[src/rtl/scale_pkg.sv]
// Shared types and fixed-point constants for the alpha scaling sequencer.
package scale_pkg;

    typedef enum logic [1:0] {
        IDLE  = 2'd0,
        RUN   = 2'd1,
        DRAIN = 2'd2
    } state_t;

    localparam int unsigned FRAC_BITS = 16;
    localparam int unsigned DATA_BITS = 16;
    localparam logic [15:0] ROUND_CONST = 16'h8000;

endpackage

[src/rtl/scale_mul16.sv]
// Combinational Q8.8 (signed) x Q0.16 (unsigned) multiply, rescaled back to Q8.8.
// ALPHA_ROUND_EN selects round-half-up instead of floor truncation.
module scale_mul16
    import scale_pkg::*;
#(
    parameter int OUT_WIDTH = 32
) (
    input  logic [DATA_BITS-1:0] data,
    input  logic [DATA_BITS-1:0] scalar,
    output logic [OUT_WIDTH-1:0] result
);

    localparam int PROD_BITS = 2 * DATA_BITS + 1;

    logic signed [PROD_BITS-1:0] prod;
    logic signed [PROD_BITS-1:0] adj;
    logic signed [PROD_BITS-1:0] shifted;

    // Zero-extending the scalar keeps it non-negative inside a signed multiply.
    assign prod = $signed(data) * $signed({1'b0, scalar});

`ifdef ALPHA_ROUND_EN
    assign adj = prod + $signed({{(PROD_BITS - DATA_BITS){1'b0}}, ROUND_CONST});
`else
    assign adj = prod;
`endif

    assign shifted = adj >>> FRAC_BITS;
    assign result  = OUT_WIDTH'(shifted);

endmodule

[src/rtl/scalar_vector_sequencer.sv]
// Streams a job of Q8.8 elements through one alpha multiplier with valid/ready on both sides.
// Optional macro ALPHA_ROUND_EN switches the multiplier to round-half-up.
module scalar_vector_sequencer
    import scale_pkg::*;
#(
    parameter int WIDTH     = 32,
    parameter int LEN_WIDTH = 10
) (
    input  logic                 clk,
    input  logic                 rst_n,
    input  logic                 cfg_start,
    input  logic [WIDTH-1:0]     cfg_scalar,
    input  logic [LEN_WIDTH-1:0] cfg_len,
    output logic                 busy,
    input  logic                 in_valid,
    output logic                 in_ready,
    input  logic [WIDTH-1:0]     in_data,
    output logic                 out_valid,
    input  logic                 out_ready,
    output logic [WIDTH-1:0]     out_data,
    output logic                 done
);

    state_t                 state;
    logic [DATA_BITS-1:0]   scalar_q;
    logic [LEN_WIDTH-1:0]   remaining;
    logic [WIDTH-1:0]       result;
    logic                   in_fire;
    logic                   out_fire;
    logic                   unused_bits;

    assign unused_bits = ^{in_data[WIDTH-1:DATA_BITS], cfg_scalar[WIDTH-1:DATA_BITS]};

    scale_mul16 #(.OUT_WIDTH(WIDTH)) u_mul (
        .data   (in_data[DATA_BITS-1:0]),
        .scalar (scalar_q),
        .result (result)
    );

    assign busy     = (state != IDLE);
    assign in_ready = (state == RUN) && (remaining != '0) && (!out_valid || out_ready);
    assign in_fire  = in_valid && in_ready;
    assign out_fire = out_valid && out_ready;

    always_ff @(posedge clk or negedge rst_n) begin
        if (!rst_n) begin
            state     <= IDLE;
            scalar_q  <= '0;
            remaining <= '0;
            out_valid <= 1'b0;
            out_data  <= '0;
            done      <= 1'b0;
        end else begin
            done <= 1'b0;
            case (state)
                IDLE: begin
                    if (cfg_start) begin
                        scalar_q  <= cfg_scalar[DATA_BITS-1:0];
                        remaining <= cfg_len;
                        if (cfg_len == '0) begin
                            done <= 1'b1;
                        end else begin
                            state <= RUN;
                        end
                    end
                end
                RUN: begin
                    // A new element overwrites the register in the same cycle the old one drains.
                    if (in_fire) begin
                        out_data  <= result;
                        out_valid <= 1'b1;
                        remaining <= remaining - LEN_WIDTH'(1);
                        if (remaining == LEN_WIDTH'(1)) begin
                            state <= DRAIN;
                        end
                    end else if (out_fire) begin
                        out_valid <= 1'b0;
                    end
                end
                DRAIN: begin
                    if (out_fire) begin
                        out_valid <= 1'b0;
                        done      <= 1'b1;
                        state     <= IDLE;
                    end
                end
                default: state <= IDLE;
            endcase
        end
    end

endmodule
[config.mk]
export PLATFORM = ihp-sg13g2
export DESIGN_NAME = scalar_vector_sequencer
export DESIGN_NICKNAME = d
export VERILOG_FILES = /design/src/rtl/scale_pkg.sv /design/src/rtl/scale_mul16.sv /design/src/rtl/scalar_vector_sequencer.sv
export SDC_FILE = /design/constraint.sdc
export NUM_CORES = 1
export LEC_CHECK = 0
export BUFFER_PORTS_ARGS = -buffer_cell sg13g2_buf_2
export CORE_MARGIN = 24
export CORE_UTILIZATION = 65
export CTS_BUF_LIST = sg13g2_buf_4
export DETAILED_ROUTE_END_ITERATION = 7
export HOLD_SLACK_MARGIN = 0.02
export PLACE_DENSITY = 0.91
export SLEW_MARGIN = 20
export SYNTH_ARGS = -nofsm -noshare
export SYNTH_HDL_FRONTEND = slang
export SYNTH_SLANG_ARGS = --single-unit
[constraint.sdc]
create_clock -name clk -period 7 [get_ports clk]
set_clock_uncertainty 0.2 [all_clocks]
set_input_delay 1.4 -clock clk [delete_from_list [all_inputs] [get_ports clk]]
set_output_delay 1.4 -clock clk [all_outputs]
set_load 0.05 [all_outputs]
==> flow_metrics.py, run 1 <==
metrics = {
    "run_status": {
        "status": "finished clean",
    },
    "route": {
        "drt_iter0_markers": 1250,
        "drcViolationCount": 0,
        "ant_nets": 0,
        "wl_per_cell_um": 22.7,
        "viasPerCell": 6.52,
        "wl_mm": 48.8,
        "vias": 14000,
        "dr.pass1.iters": 5,
    },
    "cts": {
        "insertion_delay_ns": 0.24,
        "cts_buffer_depth": 2,
        "cts.sinks": 47,
        "cts_tree": "done",
        "holdBufCountCts": 0,
        "cts_buffers": 9,
        "path_clk_slew_ns": 0.05,
        "htree_levels": 3,
        "postCtsSetupBuffers": 0,
        "post_cts_resized": 0,
        "clock-root-buffer": "buf_4",
    },
    "worst_setup_path": {
        "cp-startpoint": "in_data[1]",
        "crit_end": "out_data[14]",
        "reg2reg_from": "scalar_q[2]",
        "required_ns": 6.91,
        "r2r_slack_ns": 2.25,
        "reg2reg_to": "out_data[14]",
        "criticalPathCategory": "input port to flip-flop",
        "cp.arrival_ns": 5.71,
        "startpoint_type": "input port",
        "endpoint_kind": "flip-flop",
        "critical_path.max_fanout": 8,
        "reg2reg_depth": 25,
    },
    "placement": {
        "port_buffers": 82,
        "place_ws_ns": 1.03,
        "gp_congestion": 0.503,
        "dpl.hpwl_mm": 40.9,
        "place_inst": 2137,
        "place_area_um2": 23100,
    },
    "min_path": {
        "hp-class": "flip-flop to flip-flop",
        "hold_start": "out_data[7]",
    },
    "sta": {
        "tightest_slew_ns": 0.380,
        "drv_fanout": 0,
        "rsz0062_at_grt": "false",
        "fin_crit_ns": 5.80,
        "drv_slew": 0,
        "setup_viol": 0,
        "fmax_ghz": 0.173,
        "fin_crit_sh_pct": 82.8,
        "fin_ws_ns": 1.20,
        "slew_headroom_pct": 84.9,
        "hold_viol_final": 0,
        "tns_ns": 0,
    },
    "layout": {
        "area_growth_pct": -1.11,
        "final_cells": 2147,
        "regArea_um2": 2300,
        "final_common_cell": "nand2_1",
        "final_cell_area_um2": 23200,
        "layout_common_cells": "402 x nand2_1, 343 x xnor2_1, 243 x o21ai_1, 140 x nor2_1, 131 x buf_1",
        "layout.nets": 2227,
        "antennaDiodeCount": 0,
        "multi_input_area_um2": 18700,
        "drive_gt1_share_pct": 4.84,
        "fillCellCount": 1887,
    },
    "die": {
        "rows": 49,
        "io-pin-count": 115,
        "die_h_um": 238,
        "tap_cells": 0,
        "dieArea_um2": 56600,
        "chipWidth_um": 238,
        "start_util_pct": 66.8,
        "coreArea_um2": 35100,
    },
    "synthesis": {
        "synth_area_per_cell_um2": 11.1,
        "ys.flop_type": "dfrbpq_1",
        "yosys.area_share.simple_pct": 30.9,
        "syn_inst": 2114,
        "ys_ff_latch": 47,
        "yosys_warnings": 1,
        "ys_types": 35,
        "syn_area_um2": 23500,
        "synthMuxAreaShare_pct": 1.86,
        "synth_compound_area_share_pct": 20.2,
        "ys_seq_area_share_pct": 9.82,
        "synth_xor_area_share_pct": 26.9,
        "synth_comb_area_leader": "simple AND/OR/NAND/NOR gates",
        "syn-num-nets": 2193,
    },
    "global_route": {
        "grt.overflow.total": 0,
        "grt_pass1_vias": 12800,
        "grt_pass1_wl_mm": 78.7,
        "grt_max_degree": 9,
        "grt_antenna_before_repair": 0,
        "track_usage_pct": 11.0,
    },
    "flow_run": {
        "maxCapViolations": 0,
    },
}
synth_stat cells, types with 2 or more instances:
master | n | area, um^2
nand3b_1 | 7 | 88.9
a21oi_2 | 4 | 58.1
or2_1 | 47 | 426
nand2b_1 | 52 | 472
nor4_1 | 8 | 87.1
nor2b_1 | 30 | 272
nand3_1 | 43 | 390
nand4_1 | 36 | 392
dfrbpq_1 | 47 | 2300
nand2_1 | 402 | 2920
o21ai_1 | 243 | 2200
buf_1 | 92 | 668
and4_1 | 5 | 72.6
a221oi_1 | 23 | 334
buf_4 | 22 | 319
a21oi_1 | 102 | 925
a22oi_1 | 52 | 564
buf_2 | 49 | 445
a21o_1 | 52 | 660
mux2_1 | 24 | 435
xor2_1 | 91 | 1320
and2_1 | 75 | 680
and3_1 | 8 | 102
xnor2_1 | 343 | 4980
nor2_1 | 140 | 1020
nor3_1 | 13 | 118
or3_1 | 8 | 102
inv_1 | 59 | 321
nand2_2 | 5 | 54.4
buf_8 | 26 | 613
nor3_2 | 2 | 32.7
worst min-delay path by stage:
| stage | slack [ns] | cells past startpoint | end |
|---|---|---|---|
| global route | 0.11 | 2 | out_data[7] |
| global placement | 0.07 | 2 | out_data[5] |
| detailed placement | 0.07 | 2 | out_data[7] |
| finish | 0.09 | 2 | out_data[7] |
| CTS | 0.09 | 2 | out_data[7] |
| floorplan | 0.07 | 2 | remaining[8] |
sequential cells by signal (all words and copies together) (netlist names):
register   flops
done           1
out_data      17
out_valid      1
remaining     10
scalar_q      16
state          2
routing by layer:
| layer | vias to the layer above | wire length, um | global-route usage (%) |
|---|---|---|---|
| Metal3 | 760 | 18800 | 15.1 |
| Metal5 | - | 54 | 0 |
| Metal1 | 7026 | - | - |
| Metal2 | 6201 | 25800 | 30.1 |
| Metal4 | 10 | 4150 | 0.453 |
stage by stage:
step                hold slack, ns  utilization (%)
floorplan                   0.0701                -
finish                      0.0855             66.0
detailed placement          0.0749             65.7
CTS                         0.0894             66.0
global placement            0.0736             65.7
global route                 0.107             66.0
kinds of logic (layout without fill, tap and decap cells):
kind of cell	Yosys count	in the layout
simple gates	883	883
compound gates	476	476
buf+inv	250	283
flops	47	47
mux	24	24
xor+xnor	434	434
cell type report:
cell class                      count  area share (%)
Sequential cell                    47            9.93
Inverter                           60            1.42
Multi-Input combinational cell   1817            80.8
Clock inverter                      1          0.0235
Clock buffer                        9           0.563
Timing Repair Buffer              213            7.31
critical path: stages:
cell	delay (ns)
buf_2	0.07
buf_1	0.16
buf_1	0.22
buf_1	0.19
nand2_1	0.12
o21ai_1	0.25
and2_1	0.17
mux2_1	0.18
xnor2_1	0.11
xnor2_1	0.14
nor2_1	0.10
a21o_1	0.13
a221oi_1	0.08
nor4_1	0.19
o21ai_1	0.17
a221oi_1	0.19
a221oi_1	0.18
o21ai_1	0.24
o21ai_1	0.18
o21ai_1	0.23
a21oi_2	0.20
nor3_2	0.15
nor2_2	0.08
o21ai_1	0.25
a21oi_2	0.12
xnor2_1	0.11
o21ai_1	0.09
Power of run 1 is not shown: default switching activity piles up to over one toggle a cycle in this logic, so the estimate is an artifact.
==> run 2: changes to the inputs <==
clock period = 5.55 ns   (was 7 ns; I/O delays follow)
==> flow_metrics.py, run 2 (synthesis gave the netlist of run 1 again) <==
metrics = {
    "route": {
        "drcViolationCount": 0,
        "metal4_length_mm": 4.37,
        "wl_per_cell_um": 22.7,
        "ant_nets": 0,
        "dr.pass1.iters": 7,
        "drt_iter0_markers": 1193,
        "dr.max_layer_used": "Metal5",
        "wl_metal3_mm": 18.9,
        "vias": 14100,
        "wl_mm": 49.0,
        "wl_metal2_mm": 25.6,
        "viasPerCell": 6.53,
    },
    "die": {
        "die_h_um": 238,
        "io-pin-count": 115,
        "rows": 49,
        "coreArea_um2": 35100,
        "chipWidth_um": 238,
        "tap_cells": 0,
        "dieArea_um2": 56600,
        "start_util_pct": 66.8,
    },
    "cts": {
        "htree_levels": 3,
        "cts_tree": "done",
        "cts.sinks": 47,
        "clock-root-buffer": "buf_4",
        "path_clk_slew_ns": 0.05,
        "post_cts_resized": 0,
        "cts_buffers": 9,
        "insertion_delay_ns": 0.25,
        "cts_buffer_depth": 2,
    },
    "global_route": {
        "grt_antenna_before_repair": 0,
        "grt_pass1_vias": 12900,
        "grt_pass1_wl_mm": 79.2,
        "track_usage_pct": 11.0,
        "grt.overflow.total": 0,
        "grt_max_degree": 9,
    },
    "layout": {
        "top_register": "out_data",
        "top_regs": "out_data x17, scalar_q x16, remaining x10",
        "layout.nets": 2232,
        "multi_input_area_um2": 18700,
        "fillCellCount": 1856,
        "regArea_um2": 2300,
        "largest_reg_flops": 17,
        "drive_gt1_share_pct": 4.93,
        "antennaDiodeCount": 0,
        "area_growth_pct": -0.936,
        "layout_common_cells": "402 x nand2_1, 343 x xnor2_1, 243 x o21ai_1, 140 x nor2_1, 134 x buf_1",
        "final_common_cell": "nand2_1",
    },
    "placement": {
        "dpl.hpwl_mm": 40.8,
        "gp_congestion": 0.496,
        "port_buffers": 82,
    },
    "sta": {
        "fin_crit_ns": 5.18,
        "rsz0062_at_grt": "false",
        "tightest_slew_ns": 0.358,
        "drv_fanout": 0,
        "fin_crit_sh_pct": 93.4,
        "setup_viol": 0,
        "hold_viol_final": 0,
        "fmax_ghz": 0.193,
        "tns_ns": 0,
        "slew_headroom_pct": 85.7,
        "drv_slew": 0,
    },
    "worst_setup_path": {
        "r2r_slack_ns": 0.96,
        "cp.arrival_ns": 5.10,
        "path_delay_family": "compound AO/OA/AOI/OAI gates",
        "criticalPathCategory": "input port to flip-flop",
        "cp.depth": 25,
        "critical_path.max_fanout": 8,
        "startpoint_type": "input port",
        "required_ns": 5.47,
        "endpoint_kind": "flip-flop",
        "critPathBufInv": 3,
        "critPathMaxStageDelay_ns": 0.26,
        "cpMostUsedCell": "o21ai_1",
        "reg2reg_depth": 25,
        "critical_path.slowest_cell": "a221oi_1",
    },
    "min_path": {
        "whs_path_depth": 2,
        "hp-class": "flip-flop to flip-flop",
    },
    "flow_run": {
        "maxCapViolations": 0,
    },
    "run_status": {
        "status": "finished clean",
    },
}
[run 2: cell count changes in the layout (fill, tap and decap cells not counted)]
cell / change
buf_2: +2
buf_1: +3
[run 2: area by class of cell]
class	count	area share (%)
multi-input combinational	1817	80.6
sequential	47	9.91
timing repair buffer	218	7.47
inverter	60	1.41
clock buffer	9	0.562
clock inverter	1	0.0234
[run 2: routing by layer]
layer | track usage [%] | vias to the layer above
Metal5 | 0 | -
Metal1 | - | 7031
Metal4 | 0.664 | 7
Metal2 | 29.6 | 6234
Metal3 | 15.4 | 790
[run 2: per-stage QoR]
stage | util, % | cells | hold slack [ns] | setup slack [ns] | instance area (um^2)
4_1_cts | 66.1 | 2150 | 0.0907 | 0.301 | 23200
2_1_floorplan | - | 2114 | 0.0701 | 1.10 | 23500
3_5_place_dp | 65.7 | 2140 | 0.0760 | 0.0837 | 23100
6_report | 66.2 | 2152 | 0.0864 | 0.368 | 23200
3_3_place_gp | 65.7 | 2140 | 0.0738 | 0.299 | 23100
5_1_grt | 66.2 | 2152 | 0.111 | 0.0185 | 23200
[run 2: timing repair]
action,in CTS,in global routing
setup endpoints to repair,0,5
hold buffers,0,0
setup buffers,0,2
[run 2: path summary, 6_finish.rpt]
check | from | endpoint
worst max-delay path | in_data[3] | out_data[13]
worst min-delay path | out_data[11] | out_data[11]
worst max register to register | scalar_q[2] | out_data[13]
worst min register to register | out_data[11] | out_data[11]
max in group asynchronous | rst_n | scalar_q[13]
min in group asynchronous | rst_n | remaining[7]
[run 2: worst min-delay path: stages, from the launching register on]
cell      delay, ns
dfrbpq_1       0.18
nand2_1        0.04
o21ai_1        0.04
Power of run 2 is left out for the same reason.
==> run 3: changes to the inputs <==
--- a/config.mk
+++ b/config.mk
@@ -7,8 +7,9 @@
 export LEC_CHECK = 0
 export BUFFER_PORTS_ARGS = -buffer_cell sg13g2_buf_2
-export CORE_MARGIN = 24
+export CORE_MARGIN = 22
 export CORE_UTILIZATION = 65
 export CTS_BUF_LIST = sg13g2_buf_4
 export DETAILED_ROUTE_END_ITERATION = 7
+export GPL_ROUTABILITY_DRIVEN = 0
 export HOLD_SLACK_MARGIN = 0.02
 export PLACE_DENSITY = 0.91
--- a/constraint.sdc
+++ b/constraint.sdc
@@ -3,3 +3,3 @@
 set_input_delay 1.11 -clock clk [delete_from_list [all_inputs] [get_ports clk]]
 set_output_delay 1.11 -clock clk [all_outputs]
-set_load 0.05 [all_outputs]
+set_load 0.01 [all_outputs]
==> flow_metrics.py, run 3 (synthesis gave the netlist of run 1 again) <==
metrics = {
    "cts": {
        "cts.sinks": 47,
        "holdBufCountCts": 0,
        "insertion_delay_ns": 0.25,
        "htree_levels": 3,
        "post_cts_resized": 0,
        "cts_buffers": 9,
        "path_clk_slew_ns": 0.06,
        "cts_tree": "done",
        "cts_buffer_depth": 2,
        "clock-root-buffer": "buf_4",
        "postCtsSetupBuffers": 0,
    },
    "placement": {
        "place_inst": 2144,
        "port_buffers": 82,
        "dpl.hpwl_mm": 40.5,
    },
    "worst_setup_path": {
        "startpoint_type": "input port",
        "endpoint_kind": "flip-flop",
        "critical_path.max_fanout": 7,
        "criticalPathCategory": "input port to flip-flop",
        "cp.arrival_ns": 5.09,
        "required_ns": 5.48,
    },
    "global_route": {
        "track_usage_pct": 11.4,
        "grt_antenna_before_repair": 0,
        "grt_max_degree": 9,
        "grt_pass1_vias": 12700,
        "grt.overflow.total": 0,
        "grt_pass1_wl_mm": 77.5,
    },
    "layout": {
        "final_common_cell": "nand2_1",
        "fillCellCount": 1951,
        "top_regs": "out_data x17, scalar_q x16, remaining x10",
        "drive_gt1_share_pct": 4.97,
        "largest_reg_flops": 17,
        "layout.nets": 2234,
        "final_core_util_pct": 64.9,
        "antennaDiodeCount": 0,
        "regArea_um2": 2300,
        "layout_common_cells": "402 x nand2_1, 343 x xnor2_1, 243 x o21ai_1, 140 x nor2_1, 135 x buf_1",
        "top_register": "out_data",
        "area_growth_pct": -0.867,
        "multi_input_area_um2": 18700,
        "final_cells": 2154,
    },
    "sta": {
        "drv_fanout": 0,
        "slew_headroom_pct": 86.4,
        "tns_ns": 0,
        "timing.hold.ws_ns": 0.0934,
        "fin_crit_ns": 5.16,
        "fin_crit_sh_pct": 93.0,
        "setup_viol": 0,
        "rsz0062_at_grt": "false",
        "hold_viol_final": 0,
        "drv_slew": 0,
        "fmax_ghz": 0.194,
        "tightest_slew_ns": 0.342,
    },
    "route": {
        "drcViolationCount": 0,
        "wl_mm": 48.6,
        "wl_per_cell_um": 22.6,
        "ant_nets": 0,
        "drt_iter0_markers": 1081,
        "dr.pass1.iters": 5,
        "vias": 14000,
        "viasPerCell": 6.52,
    },
    "flow_run": {
        "maxCapViolations": 0,
    },
    "min_path": {
        "hp-class": "flip-flop to flip-flop",
    },
    "die": {
        "chipWidth_um": 234,
        "rows": 50,
        "die_h_um": 234,
        "coreArea_um2": 35800,
        "tap_cells": 0,
        "start_util_pct": 65.4,
        "dieArea_um2": 54700,
        "io-pin-count": 115,
    },
    "run_status": {
        "status": "finished clean",
    },
}
-- run 3: cell count changes in the layout (fill, tap and decap cells not counted), sizes merged --
cell  change
buf       +2
-- run 3: critical path: stages --
cell,delay (ns)
buf_2,0.10
buf_1,0.18
nand2_1,0.13
xor2_1,0.13
xnor2_1,0.15
xor2_1,0.21
xor2_1,0.25
xnor2_1,0.20
xnor2_1,0.19
o21ai_1,0.12
nand2_1,0.12
xor2_1,0.13
xnor2_1,0.13
a221oi_1,0.16
a221oi_1,0.17
o21ai_1,0.22
o21ai_1,0.17
o21ai_1,0.24
a21oi_2,0.20
nor3_2,0.15
nor2_2,0.08
o21ai_1,0.23
a21oi_2,0.11
xnor2_1,0.11
o21ai_1,0.09
-- run 3: layout make-up --
class	instances	share of cell area [%]
Sequential cell	47	9.90
Clock buffer	9	0.562
Inverter	60	1.41
Timing Repair Buffer	220	7.53
Clock inverter	1	0.0234
Multi-Input combinational cell	1817	80.6
-- run 3: layer usage --
metal / vias to the layer above / track usage, % / routed length, um
Metal5: - / 0 / 101
Metal4: 14 / 0.530 / 4010
Metal3: 722 / 15.8 / 18900
Metal2: 6280 / 31.2 / 25600
Metal1: 7030 / - / -
-- run 3: metrics by stage --
stage / setup slack, ns / cell area (um^2)
global placement: 0.329 / 23100
finish: 0.388 / 23200
floorplan: 1.10 / 23500
detailed placement: 0.151 / 23100
CTS: 0.419 / 23200
global route: 0.0394 / 23200
-- run 3: worst paths after layout --
kind / endpoint / startpoint / depth (start not counted) / slack (ns)
setup / recovery: out_data[14] / in_data[1] / 25 / 0.39
max in group asynchronous: out_data[4] / rst_n / 5 / 3.34
hold / removal: out_data[8] / out_data[8] / 2 / 0.09
setup reg to reg: out_data[14] / scalar_q[5] / 25 / 0.96
min in group asynchronous: remaining[2] / rst_n / 1 / 0.86
hold reg to reg: out_data[8] / out_data[8] / 2 / 0.09
Power of run 3 is left out for the same reason.
